==> src/rtl/level_meter_peak_hold.sv <==
// Level meter with peak hold: turns one section min/max pair into a log-scaled
// thermometer bar plus a one-hot peak marker that holds, then decays.
module level_meter_peak_hold #(
  parameter int unsigned width          = 16,
  parameter int unsigned segments       = 15,
  parameter int unsigned hold_sections  = 4,
  parameter int unsigned decay_sections = 2
) (
  input  logic                             clk,
  input  logic                             reset,
  input  logic                             i_valid,
  output logic                             i_ready,
  input  logic [width-1:0]                 i_min_value,
  input  logic [width-1:0]                 i_max_value,
  output logic [segments-1:0]              o_bar,
  output logic [segments-1:0]              o_peak,
  output logic [$clog2(segments+1)-1:0]    o_peak_level,
  output logic                             o_update
);

  localparam int unsigned LW     = $clog2(segments + 1);
  localparam int unsigned OFF    = width - 1 - segments;
  localparam int unsigned HD_MAX = (hold_sections > decay_sections) ? hold_sections : decay_sections;
  localparam int unsigned CW     = $clog2(HD_MAX + 1);

  localparam logic [CW-1:0] HOLD_C     = CW'(hold_sections);
  localparam logic [CW-1:0] DECAY_LAST = CW'(decay_sections - 1);

  typedef enum logic [1:0] {S_IDLE, S_AMP, S_LEVEL, S_UPDATE} state_t;

  state_t              r_state, w_state_next;
  logic [width-1:0]    r_min, r_max;
  logic [width-2:0]    r_amp, w_pos, w_neg;
  logic [LW-1:0]       r_level, w_level, r_peak;
  logic [CW-1:0]       r_hold, r_decay;
  logic [segments-1:0] r_bar, w_therm;
  logic                r_update;
  int unsigned         w_bitlen;

  // State register.
  always_ff @(posedge clk) begin
    if (!reset) r_state <= S_IDLE;
    else        r_state <= w_state_next;
  end

  // Next-state and handshake: one pair walks IDLE->AMP->LEVEL->UPDATE->IDLE.
  always_comb begin
    w_state_next = r_state;
    i_ready      = 1'b0;
    case (r_state)
      S_IDLE: begin
        i_ready = 1'b1;
        if (i_valid) w_state_next = S_AMP;
      end
      S_AMP:    w_state_next = S_LEVEL;
      S_LEVEL:  w_state_next = S_UPDATE;
      S_UPDATE: w_state_next = S_IDLE;
      default:  w_state_next = S_IDLE;
    endcase
  end

  // Amplitude halves: offset from midpoint above and below, as width-1 bit magnitudes.
  always_comb begin
    w_pos = r_max[width-1] ? r_max[width-2:0] : '0;
    w_neg = r_min[width-1] ? '0 : ~r_min[width-2:0];
  end

  // Bit length of the amplitude mapped onto the segment range.
  always_comb begin
    w_bitlen = 0;
    for (int unsigned i = 0; i < width - 1; i++) begin
      if (r_amp[i]) w_bitlen = i + 1;
    end
    w_level = '0;
    if (w_bitlen > OFF) w_level = LW'(w_bitlen - OFF);
  end

  // Thermometer of the registered level.
  always_comb begin
    w_therm = ~({segments{1'b1}} << r_level);
  end

  // Datapath: capture, amplitude, level, then display and peak-hold update.
  always_ff @(posedge clk) begin
    if (!reset) begin
      r_min    <= '0;
      r_max    <= '0;
      r_amp    <= '0;
      r_level  <= '0;
      r_peak   <= '0;
      r_hold   <= '0;
      r_decay  <= '0;
      r_bar    <= '0;
      r_update <= 1'b0;
    end else begin
      r_update <= 1'b0;
      case (r_state)
        S_IDLE: begin
          if (i_valid) begin
            r_min <= i_min_value;
            r_max <= i_max_value;
          end
        end
        S_AMP:   r_amp   <= (w_pos > w_neg) ? w_pos : w_neg;
        S_LEVEL: r_level <= w_level;
        S_UPDATE: begin
          r_bar    <= w_therm;
          r_update <= 1'b1;
          if (r_level >= r_peak) begin
            r_peak  <= r_level;
            r_hold  <= '0;
            r_decay <= '0;
          end else if (r_hold < HOLD_C) begin
            r_hold <= r_hold + 1'b1;
          end else if (r_decay == DECAY_LAST) begin
            r_peak  <= r_peak - 1'b1;
            r_decay <= '0;
          end else begin
            r_decay <= r_decay + 1'b1;
          end
        end
        default: ;
      endcase
    end
  end

  assign o_bar        = r_bar;
  assign o_peak_level = r_peak;
  assign o_peak       = (r_peak == '0) ? '0 : (segments'(1) << (r_peak - 1'b1));
  assign o_update     = r_update;

endmodule
==> config.mk <==
export PLATFORM = asap7
export DESIGN_NAME = level_meter_peak_hold
export DESIGN_NICKNAME = d
export VERILOG_FILES = /design/src/rtl/level_meter_peak_hold.sv
export SDC_FILE = /design/constraint.sdc
export NUM_CORES = 1
export LEC_CHECK = 0
export ABC_CLOCK_PERIOD_IN_PS = 746
export BUFFER_PORTS_ARGS = -buffer_cell BUFx2_ASAP7_75t_R
export CORE_MARGIN = 3
export CORE_UTILIZATION = 40
export CORNER = WC
export CTS_BUF_LIST = BUFx2_ASAP7_75t_R
export DETAILED_ROUTE_END_ITERATION = 8
export GPL_TIMING_DRIVEN = 0
export HOLD_SLACK_MARGIN = 5.0
export PLACE_DENSITY = 0.6
export SLEW_MARGIN = 20
export SYNTH_ARGS = -nofsm -noshare
export SYNTH_HDL_FRONTEND = slang
export SYNTH_SLANG_ARGS = --single-unit
==> constraint.sdc <==
# times in ps, capacitances in fF
create_clock -name clk -period 746 [get_ports clk]
set_clock_uncertainty 20 [all_clocks]
set_input_delay 37.3 -clock clk [delete_from_list [all_inputs] [get_ports clk]]
set_output_delay 37.3 -clock clk [all_outputs]
set_load 1 [all_outputs]
==> results of run 1 <==
state kept, by name, indices dropped and copies added (netlist names), 2 cells and up:
name,cells
r_max,16
r_min,16
o_bar,15
r_amp,15
o_peak_level,4
r_level,4
r_decay,3
r_hold,3
r_state,2
worst min-delay path by stage:
stage	to	slack, ps	cells past startpoint
floorplan	o_bar[8]$_SDFFE_PN0P_	54	1
global placement	o_bar[8]$_SDFFE_PN0P_	57	1
detailed placement	o_bar[7]$_SDFFE_PN0P_	58	1
CTS	r_max[7]$_SDFFE_PN0P_	6	4
global route	r_state[0]$_SDFFE_PN0P_	10	4
finish	r_state[0]$_SDFFE_PN0P_	22	4
area by class of cell:
cell class | instances | area [um^2] | share of cell area, %
plain buffers | 89 | 7.13 | 8.71
clock inverters | 7 | 0.481 | 0.588
multi-input cells | 337 | 35.6 | 43.5
flip-flops and latches | 79 | 23.0 | 28.1
clock buffers | 9 | 0.656 | 0.802
well taps | 94 | 2.74 | 3.35
inverters | 53 | 2.32 | 2.83
repair buffers | 136 | 9.91 | 12.1
power by group through the flow:
| stage | clock network [W] | logic (W) | registers (W) |
|---|---|---|---|
| detailed placement | 0 | 0.0000622 | 0.000119 |
| floorplan | 0 | 0.0000530 | 0.000118 |
| CTS | 0.0000490 | 0.0000663 | 0.000115 |
| finish | 0.0000477 | 0.0000666 | 0.000115 |
| global placement | 0 | 0.0000616 | 0.000119 |
| global route | 0.0000521 | 0.0000702 | 0.000116 |
layout by cell type, fill, tap and decap left out, drive strengths merged, types with 2 or more instances in the layout:
cell type  synthesis  layout
OR3               13      13
INV               53      60
AOI22              3       3
OAI22              4       4
BUF               89     234
AND5               2       2
AOI21              5       5
AOI211             5       5
NOR2              13      13
NAND2             48      48
AND2              29      29
AND3              19      19
OA211             66      66
XOR2               2       2
AND4              11      11
OA22               3       3
AO21              34      34
XNOR2              3       3
AOI221             5       5
OA21              28      28
NAND3              2       2
AO32               2       2
OAI21             15      15
MAJ                2       2
DFFHQN            79      79
AO22               5       5
OR2               12      12
logic make-up after synthesis:
| kind of cell | count (synthesis) |
|---|---|
| simple gates | 152 |
| flops | 79 |
| xor+xnor | 5 |
| fa+ha+maj | 2 |
| compound gates | 178 |
| buf+inv | 142 |
metal layers:
metal  wire, um  track usage [%]  up-vias
M1            -                -     2182
M2          616             10.7     2769
M3          778             10.8      195
M4          127             2.23       47
M5           59             1.73        0
M6            0                0        0
M7            0                0        -
through the flow:
stage / total power [W] / instance area [um^2]
detailed placement: 0.000181 / 75.9
global placement: 0.000181 / 75.9
floorplan: 0.000171 / 68.1
global route: 0.000238 / 81.9
finish: 0.000229 / 81.9
CTS: 0.000230 / 81.2
critical path, stage by stage, from the launching register on:
cell	delay, ps
DFFHQNx1	114
BUFx3	55
NAND2x1	42
AOI211x1	43
AND4x1	34
OA211x2	56
AO21x2	49
OAI21x1	51
BUFx3	65
AND3x1	42
OA21x2	31
==> summary.txt, run 1 <==
Pwr
  • P_int: 0.000157 W
  • Clk pwr share: 20.8%
  • Sequential cell fraction of total power: 50.1%
  • Peak VDD IR: 707 uV
  • PD cells: 2800 nW/um^2
  • Comb pwr share: 29.1%
  • P_sw: 0.0000709 W
  • Switching Share: 30.9%
  • P_leak: 1090 nW

Worst setup path
  • R2R setup slack: 121 ps
  • Crit start category: flip-flop
  • CP Class: reg -> reg
  • Crit path DAT: 689 ps
  • Setup crit end: r_amp[13]$_SDFFE_PN0P_
  • Nature of the critical path endpoint: flip-flop
  • CP startpoint: r_min[15]$_SDFFE_PN0P_
  • Reg2Reg Capture Point: r_amp[13]$_SDFFE_PN0P_
  • CP required: 810 ps
  • Reg2reg start: r_min[15]$_SDFFE_PN0P_
  • CP max FO: 10
  • R2R cell count: 10

Yosys
  • Net Count, Synth: 593
  • Simple-gate portion of the synthesized area: 20.2%
  • Adder-cell share of the synthesized area: 0.386%
  • Cell taking the most area after synthesis: DFFHQNx1
  • Mapped cell area: 68.1 um^2
  • Post-synth top area share: 33.8%
  • Distinct cells, synth: 38
  • Post-synth top flop: DFFHQNx1
  • Yosys reg bits: 79
  • Synth area leaders: DFFHQNx1 (34%), OA211x2 (11%), BUFx2 (8.2%)
  • Post-synthesis compound-gate area fraction: 30.4%
  • Post-synth top cells: DFFHQNx1 (79), BUFx2 (77), OA211x2 (66), INVx1 (53), NAND2x1 (48)
  • Sequential element share of the synthesized area: 33.8%
  • Largest family of logic cells by synthesized area: compound AO/OA/AOI/OAI gates
  • Synthesized instance count: 558
  • Yosys warnings: 1
  • Ys async rst share: 0%
  • Top-count cell post-synth: DFFHQNx1
  • XOR/XNOR Fraction of Synth Area: 1.20%
  • Avg Inst Size Synth: 0.122 um^2

STA
  • Min Tclk post-route: 625 ps
  • Fmax: 1600 MHz
  • Setup tns final: 0 ps
  • Slew Limit Fails: 0
  • Hold WS: 21.5 ps
  • Post-route worst setup slack: 121 ps
  • Crit share post-route: 83.8%
  • Slew at the pin with the worst max-slew slack: 159 ps
  • RSZ-0062 raised after global routing: false
  • Hold Fails Final Rpt: 0
  • Worst slew margin: 50.3%
  • Final setup vio count: 0

Clock network
  • Root Driver: BUFx2
  • Setup bufs post-CTS: 0
  • CTS buffer count: 9
  • H-tree Lvls: 3
  • Post_cts resized: 0
  • CTS tree: done
  • Clock sinks: 79
  • Hold buffers post-CTS: 57
  • Worst-skew pair later-pin latency: 103 ps
  • Clk slew on worst S/H paths: 63 ps
  • Clock buffer depth: 2

Hold path
  • HP Start: i_valid
  • Hold WC Path Type: in -> reg

Routing
  • Post-route ant nets: 0
  • DR iter-0 viols: 120
  • 1st-pass router iterations: 3
  • Vias: 5193
  • Post-route DRC: 0
  • Total Wirelength: 1.58 mm
  • Wirelength per Cell: 1.97 um
  • Vias/cell: 6.46

Floorplanning
  • Chip height: 19.0 um
  • Die area: 363 um^2
  • Width of the die: 19.0 um
  • Initial cell density of the core: 41.2%
  • I/O pin total: 71
  • Core Rows: 47
  • Core ar.: 165 um^2

Placed design
  • Cells after DPL: 722
  • Pre-CTS setup slack: 134 ps
  • Placer's final routability congestion estimate: 0.546
  • PortBufs: 70
  • Post-DP HPWL: 1.23 mm

Global routing
  • Remaining global-route overflow: 0
  • Total track usage: 5.26%
  • Vias in the first global route: 4899
  • Largest net degree at the start of global routing: 14
  • First-pass GRT wire length: 2.48 mm

Job
  • MaxCap Viol Count: 0

Finish
  • Filler cells: 869
  • Share of cells above drive strength 1: 54.6%
  • Nets: 740
  • Cell Count, Final, Fillers Out: 804
  • Post-Route Utilization: 49.6%
  • Layout area overhead: 20.3%
  • Antenna diodes: 0

Outcome
  • Status: finished clean
Note: power is estimated with default switching activity, not from simulation.
==> run 2, diff against run 1 <==
Settings changed: ABC_CLOCK_PERIOD_IN_PS 746 to 560, PLACE_DENSITY 0.6 to 0.62.
Clock period 746 ps to 560 ps, I/O delays scaled along.
==> run 2 against run 1 <==
The flow now finishes with violations (setup timing). Wire length rose by 1.5%. Critical path type unchanged. Global-route usage barely moved. Count of clock-buffer cells in the layout did not move. Fmax rose by 7.3%.
==> summary.txt, run 2 (synthesized netlist as in run 1, its figures left out) <==
Clock network
  • Worst-skew pair later-pin latency: 103 ps
  • H-tree Lvls: 3
  • CTS buffer count: 9
  • Root Driver: BUFx2
  • CTS tree: done
  • Clk slew on worst S/H paths: 63 ps
  • Clock buffer depth: 2
  • Clock sinks: 79

Finish
  • Filler cells: 933
  • Antenna diodes: 0
  • Layout area overhead: 21.7%
  • Share of cells above drive strength 1: 55.8%
  • Largest regs: r_max: 16 flops, r_min: 16 flops
  • Most common cell after layout, fill and taps aside: BUFx2
  • Post-Route Utilization: 50.2%
  • Most frequent cells in the layout: BUFx2 (227), DFFHQNx1 (79), OA211x2 (66), INVx1 (50), NAND2x1 (47)
  • Nets: 750

Routing
  • Post-route DRC: 0
  • Wirelength per Cell: 1.97 um
  • Wire length on M4: 126 um
  • Post-route ant nets: 0
  • DR iter-0 viols: 134
  • Vias/cell: 6.60
  • Routed length on M2: 638 um
  • 1st-pass router iterations: 3
  • Vias: 5367
  • M3 wire len: 786 um
  • DR top layer: M5
  • Total Wirelength: 1.61 mm

Pwr
  • Pwr Total: 0.000303 W
  • PD cells: 3660 nW/um^2
  • P_leak: 1110 nW
  • Peak VDD IR: 996 uV

Global routing
  • Total track usage: 5.26%
  • Largest net degree at the start of global routing: 13
  • Vias in the first global route: 5039
  • First-pass GRT wire length: 2.48 mm
  • Remaining global-route overflow: 0

Worst setup path
  • CP Cell Sequence: BUFx3 > OA211x2 > AOI211x1 > AND4x1 > OA211x2 > AO21x2 > OAI21x1 > BUFx3 > OA21x2 > AOI221x1
  • CP max FO: 6
  • Crit path buffers/inverters: 2
  • Top delay family on crit path: compound AO/OA/AOI/OAI gates
  • CP Class: reg -> reg
  • Nature of the critical path endpoint: flip-flop
  • Crit path largest cell delay: 124 ps
  • Crit-path slowest cell: DFFHQNx1
  • CP required: 616 ps
  • Crit start category: flip-flop
  • Crit path DAT: 639 ps

STA
  • Setup tns final: -138 ps
  • Worst slew margin: 48.5%
  • Hold Fails Final Rpt: 0
  • RSZ-0062 raised after global routing: true
  • Crit share post-route: 104%
  • Slew Limit Fails: 0
  • Slew at the pin with the worst max-slew slack: 165 ps
  • Post-route worst setup slack: -22.2 ps
  • Final setup vio count: 8
  • Min Tclk post-route: 582 ps
  • Fmax: 1720 MHz
  • Hold WS: 21.4 ps

Placed design
  • Post-DP HPWL: 1.23 mm
  • PortBufs: 70
  • Placer's final routability congestion estimate: 0.545
  • Pre-CTS setup slack: -53.1 ps

Floorplanning
  • Core Rows: 47
  • Die area: 363 um^2
  • Initial cell density of the core: 41.2%
  • Chip height: 19.0 um
  • Core ar.: 165 um^2
  • I/O pin total: 71
  • Width of the die: 19.0 um

Outcome
  • Status: finished with violations
  • Failing checks: setup timing

Job
  • MaxCap Viol Count: 0

Hold path
  • Hold WC Path Type: in -> reg
run 2: changes by cell type in the layout (fill, tap and decap cells not counted), sizes merged:
cell  change
OA21      +1
BUF       +9
INV       -1
run 2: where the power goes:
part | switching (W) | internal, W | total [W]
combinational | 0.0000392 | 0.0000494 | 0.0000895
sequential | 0.00000877 | 0.000144 | 0.000153
clock | 0.0000452 | 0.0000154 | 0.0000606
run 2: path summary, 6_finish.rpt:
path	startpoint	end	slack (ps)	depth (start not counted)
hold / removal	reset	r_amp[1]$_SDFFE_PN0P_	21	4
hold reg to reg	o_bar[8]$_SDFFE_PN0P_	o_bar[8]$_SDFFE_PN0P_	55	1
setup / recovery	r_min[15]$_SDFFE_PN0P_	r_amp[0]$_SDFFE_PN0P_	-22	10
setup reg to reg	r_min[15]$_SDFFE_PN0P_	r_amp[0]$_SDFFE_PN0P_	-22	10
run 2: metrics by stage:
stage	cells	cell area, um^2
after CTS	805	82.1
after floorplan	558	68.1
final	813	82.8
after global routing	813	82.8
after detailed placement	722	76.0
after global placement	722	76.0
run 2: what timing repair did:
| item | in CTS | in global routing |
|---|---|---|
| hold buffers | 66 | 1 |
| gates resized for setup | 12 | 6 |
| pin swaps | 20 | 16 |
| endpoints found under the hold margin | 40 | 1 |
| cloned | 2 | 1 |
| setup buffers | 7 | 6 |
| setup endpoints to repair | 14 | 15 |
run 2: worst reg2reg max path, stage by stage (launching register included):
cell,delay (ps)
DFFHQNx1,124
BUFx3,55
OA211x2,58
AOI211x1,28
AND4x1,49
OA211x2,43
AO21x2,39
OAI21x1,33
BUFx3,46
OA21x2,39
AOI221x1,22
run 2: metal layers:
layer,up-vias,track usage (%)
M1,2201,-
M7,-,0
M2,2914,10.9
M5,0,1.31
M3,203,10.8
M6,0,0
M4,49,2.37
run 2: area by class of cell:
class	count	area, um^2	share of cell area (%)
Clock inverter	6	0.379	0.458
Timing Repair Buffer	152	11.2	13.6
Tap cell	94	2.74	3.31
Clock buffer	9	0.656	0.792
Multi-Input combinational cell	338	35.9	43.3
Sequential cell	79	23.0	27.8
Buffer	82	6.52	7.87
Inverter	53	2.36	2.85
==> run 3, diff against run 2 <==
Settings changed: SETUP_SLACK_MARGIN set to 10.0.
==> run 3 against run 2 <==
The run now ends clean. Combinational power grew 3.6%. Non-clock buffer count grew 3. First-iteration DRC count grew 5.2%. Register-to-register slack gained 27 ps. Cell area grew 0.92%. Flip-flop and latch count is the same. Worst hold slack gained 1.9 ps. Setup slack gained 27 ps. Fmax grew 4.8%. Sequential share of layout area shrank 0.25 points. Die area is the same. Critical endpoint is now r_amp[11]$_SDFFE_PN0P_. Largest power group unchanged. Highest routed layer unchanged.
==> summary.txt, run 3 (synthesized netlist as in run 1, its figures left out) <==
Pwr
  • P_int: 0.000213 W
  • Switching Share: 30.5%
  • P_leak: 1140 nW
  • Peak VDD IR: 980 uV
  • PD cells: 3690 nW/um^2
  • Sequential cell fraction of total power: 49.5%
  • Comb pwr share: 30.1%
  • Clk pwr share: 20.4%
  • Pwr Total: 0.000308 W
  • P_sw: 0.0000939 W

Routing
  • Post-route DRC: 0
  • Total Wirelength: 1.60 mm
  • DR iter-0 viols: 141
  • 1st-pass router iterations: 3
  • Post-route ant nets: 0
  • Vias/cell: 6.62
  • Vias: 5403
  • Wirelength per Cell: 1.96 um

Worst setup path
  • Crit path DAT: 640 ps
  • Top delay family on crit path: compound AO/OA/AOI/OAI gates
  • CP required: 644 ps
  • Crit start category: flip-flop
  • CP Cell Sequence: BUFx6f > BUFx12f > AOI211x1 > AOI211x1 > AND4x1 > OA211x2 > AO21x2 > OA21x2 > OR3x1 > OA211x2 > BUFx6f
  • Crit-path slowest cell: DFFHQNx1
  • R2R setup slack: 4 ps
  • Nature of the critical path endpoint: flip-flop
  • Crit path largest cell delay: 91 ps
  • Crit path buffers/inverters: 3
  • CP Class: reg -> reg
  • CP max FO: 9

Global routing
  • Vias in the first global route: 4993
  • Remaining global-route overflow: 0
  • First-pass GRT wire length: 2.53 mm
  • Total track usage: 5.32%
  • Largest net degree at the start of global routing: 13

Placed design
  • Cells after DPL: 722
  • Post-DP HPWL: 1.24 mm
  • PortBufs: 70
  • Placed Area: 76.2 um^2
  • Placer's final routability congestion estimate: 0.548

STA
  • RSZ-0062 raised after global routing: true
  • Hold Fails Final Rpt: 0
  • Worst slew margin: 48.6%
  • Slew Limit Fails: 0
  • Crit share post-route: 99.2%
  • Setup tns final: 0 ps
  • Min Tclk post-route: 556 ps
  • Slew at the pin with the worst max-slew slack: 164 ps
  • Fmax: 1800 MHz
  • Final setup vio count: 0

Clock network
  • CTS tree: done
  • H-tree Lvls: 3
  • Clk slew on worst S/H paths: 61 ps
  • Root Driver: BUFx2
  • Clock buffer depth: 2
  • Worst-skew pair later-pin latency: 103 ps
  • Clock sinks: 79
  • CTS buffer count: 9

Floorplanning
  • Chip height: 19.0 um
  • Core ar.: 165 um^2
  • Core Rows: 47
  • I/O pin total: 71
  • Width of the die: 19.0 um
  • Initial cell density of the core: 41.2%
  • Die area: 363 um^2

Finish
  • FF/Latch Area: 23.0 um^2
  • Largest regs: r_max: 16 flops, r_min: 16 flops
  • Share of cells above drive strength 1: 56.2%
  • Cell Count, Final, Fillers Out: 816
  • Design area: 83.6 um^2
  • Multi-input gate area: 35.9 um^2
  • Nets: 753
  • Layout area overhead: 22.8%
  • Most frequent cells in the layout: BUFx2 (229), DFFHQNx1 (79), OA211x2 (66), INVx1 (49), NAND2x1 (47)
  • Antenna diodes: 0
  • Most common cell after layout, fill and taps aside: BUFx2
  • Filler cells: 917

Job
  • MaxCap Viol Count: 0

Outcome
  • Status: finished clean

Hold path
  • Hold WC Path Type: in -> reg
[run 3: area by class of cell]
type                            count  area share (%)
Multi-Input combinational cell    338            43.0
Sequential cell                    79            27.6
Timing Repair Buffer              150            13.3
Buffer                             87            8.74
Tap cell                           94            3.28
Inverter                           53            2.84
Clock buffer                       11           0.959
Clock inverter                      4           0.331
[run 3: layer usage]
layer | global-route usage [%] | wire length [um] | up-vias
M7 | 0 | 0 | -
M1 | - | - | 2207
M4 | 2.39 | 135 | 40
M5 | 1.34 | 44 | 0
M2 | 11.5 | 644 | 2935
M3 | 10.6 | 774 | 221
M6 | 0 | 0 | 0
[run 3: through the flow]
| step | setup slack [ps] | hold WS [ps] | util, % |
|---|---|---|---|
| 2_1_floorplan | 6.92 | 54.1 | - |
| 3_3_place_gp | -34.0 | 56.7 | 46.1 |
| 3_5_place_dp | -40.4 | 57.0 | 46.1 |
| 4_1_cts | 2.22 | 7.46 | 50.3 |
| 5_1_grt | -18.2 | 11.1 | 50.6 |
| 6_report | 4.40 | 23.3 | 50.6 |
[run 3: path summary, 6_finish.rpt]
| path | startpoint | to | depth (start not counted) |
|---|---|---|---|
| worst max-delay path | r_max[15]$_SDFFE_PN0P_ | r_amp[11]$_SDFFE_PN0P_ | 11 |
| worst min register to register | o_bar[9]$_SDFFE_PN0P_ | o_bar[9]$_SDFFE_PN0P_ | 1 |
| worst max register to register | r_max[15]$_SDFFE_PN0P_ | r_amp[11]$_SDFFE_PN0P_ | 11 |
| worst min-delay path | i_max_value[3] | r_max[3]$_SDFFE_PN0P_ | 5 |
[run 3: power by group through the flow]
stage | Combinational, W | Clock, W | Sequential [W]
after floorplan | 0.0000714 | 0 | 0.000157
after global placement | 0.0000828 | 0 | 0.000159
after detailed placement | 0.0000837 | 0 | 0.000159
after CTS | 0.0000923 | 0.0000638 | 0.000153
after global routing | 0.0000976 | 0.0000681 | 0.000154
final | 0.0000927 | 0.0000630 | 0.000153
[run 3: repair_timing]
item,CTS,global route
pin swaps,7,2
setup endpoints to repair,14,12
gates cloned,4,0
resized for setup,12,5
setup buffers,6,4
hold endpoints to repair,39,1
hold buffers,66,1
[run 3: worst register-to-register path, stage delays in order (launching register included)]
cell	delay [ps]
DFFHQNx1	91
BUFx6f	40
BUFx12f	30
AOI211x1	34
AOI211x1	30
AND4x1	33
OA211x2	55
AO21x2	47
OA21x2	50
OR3x1	47
OA211x2	55
BUFx6f	27
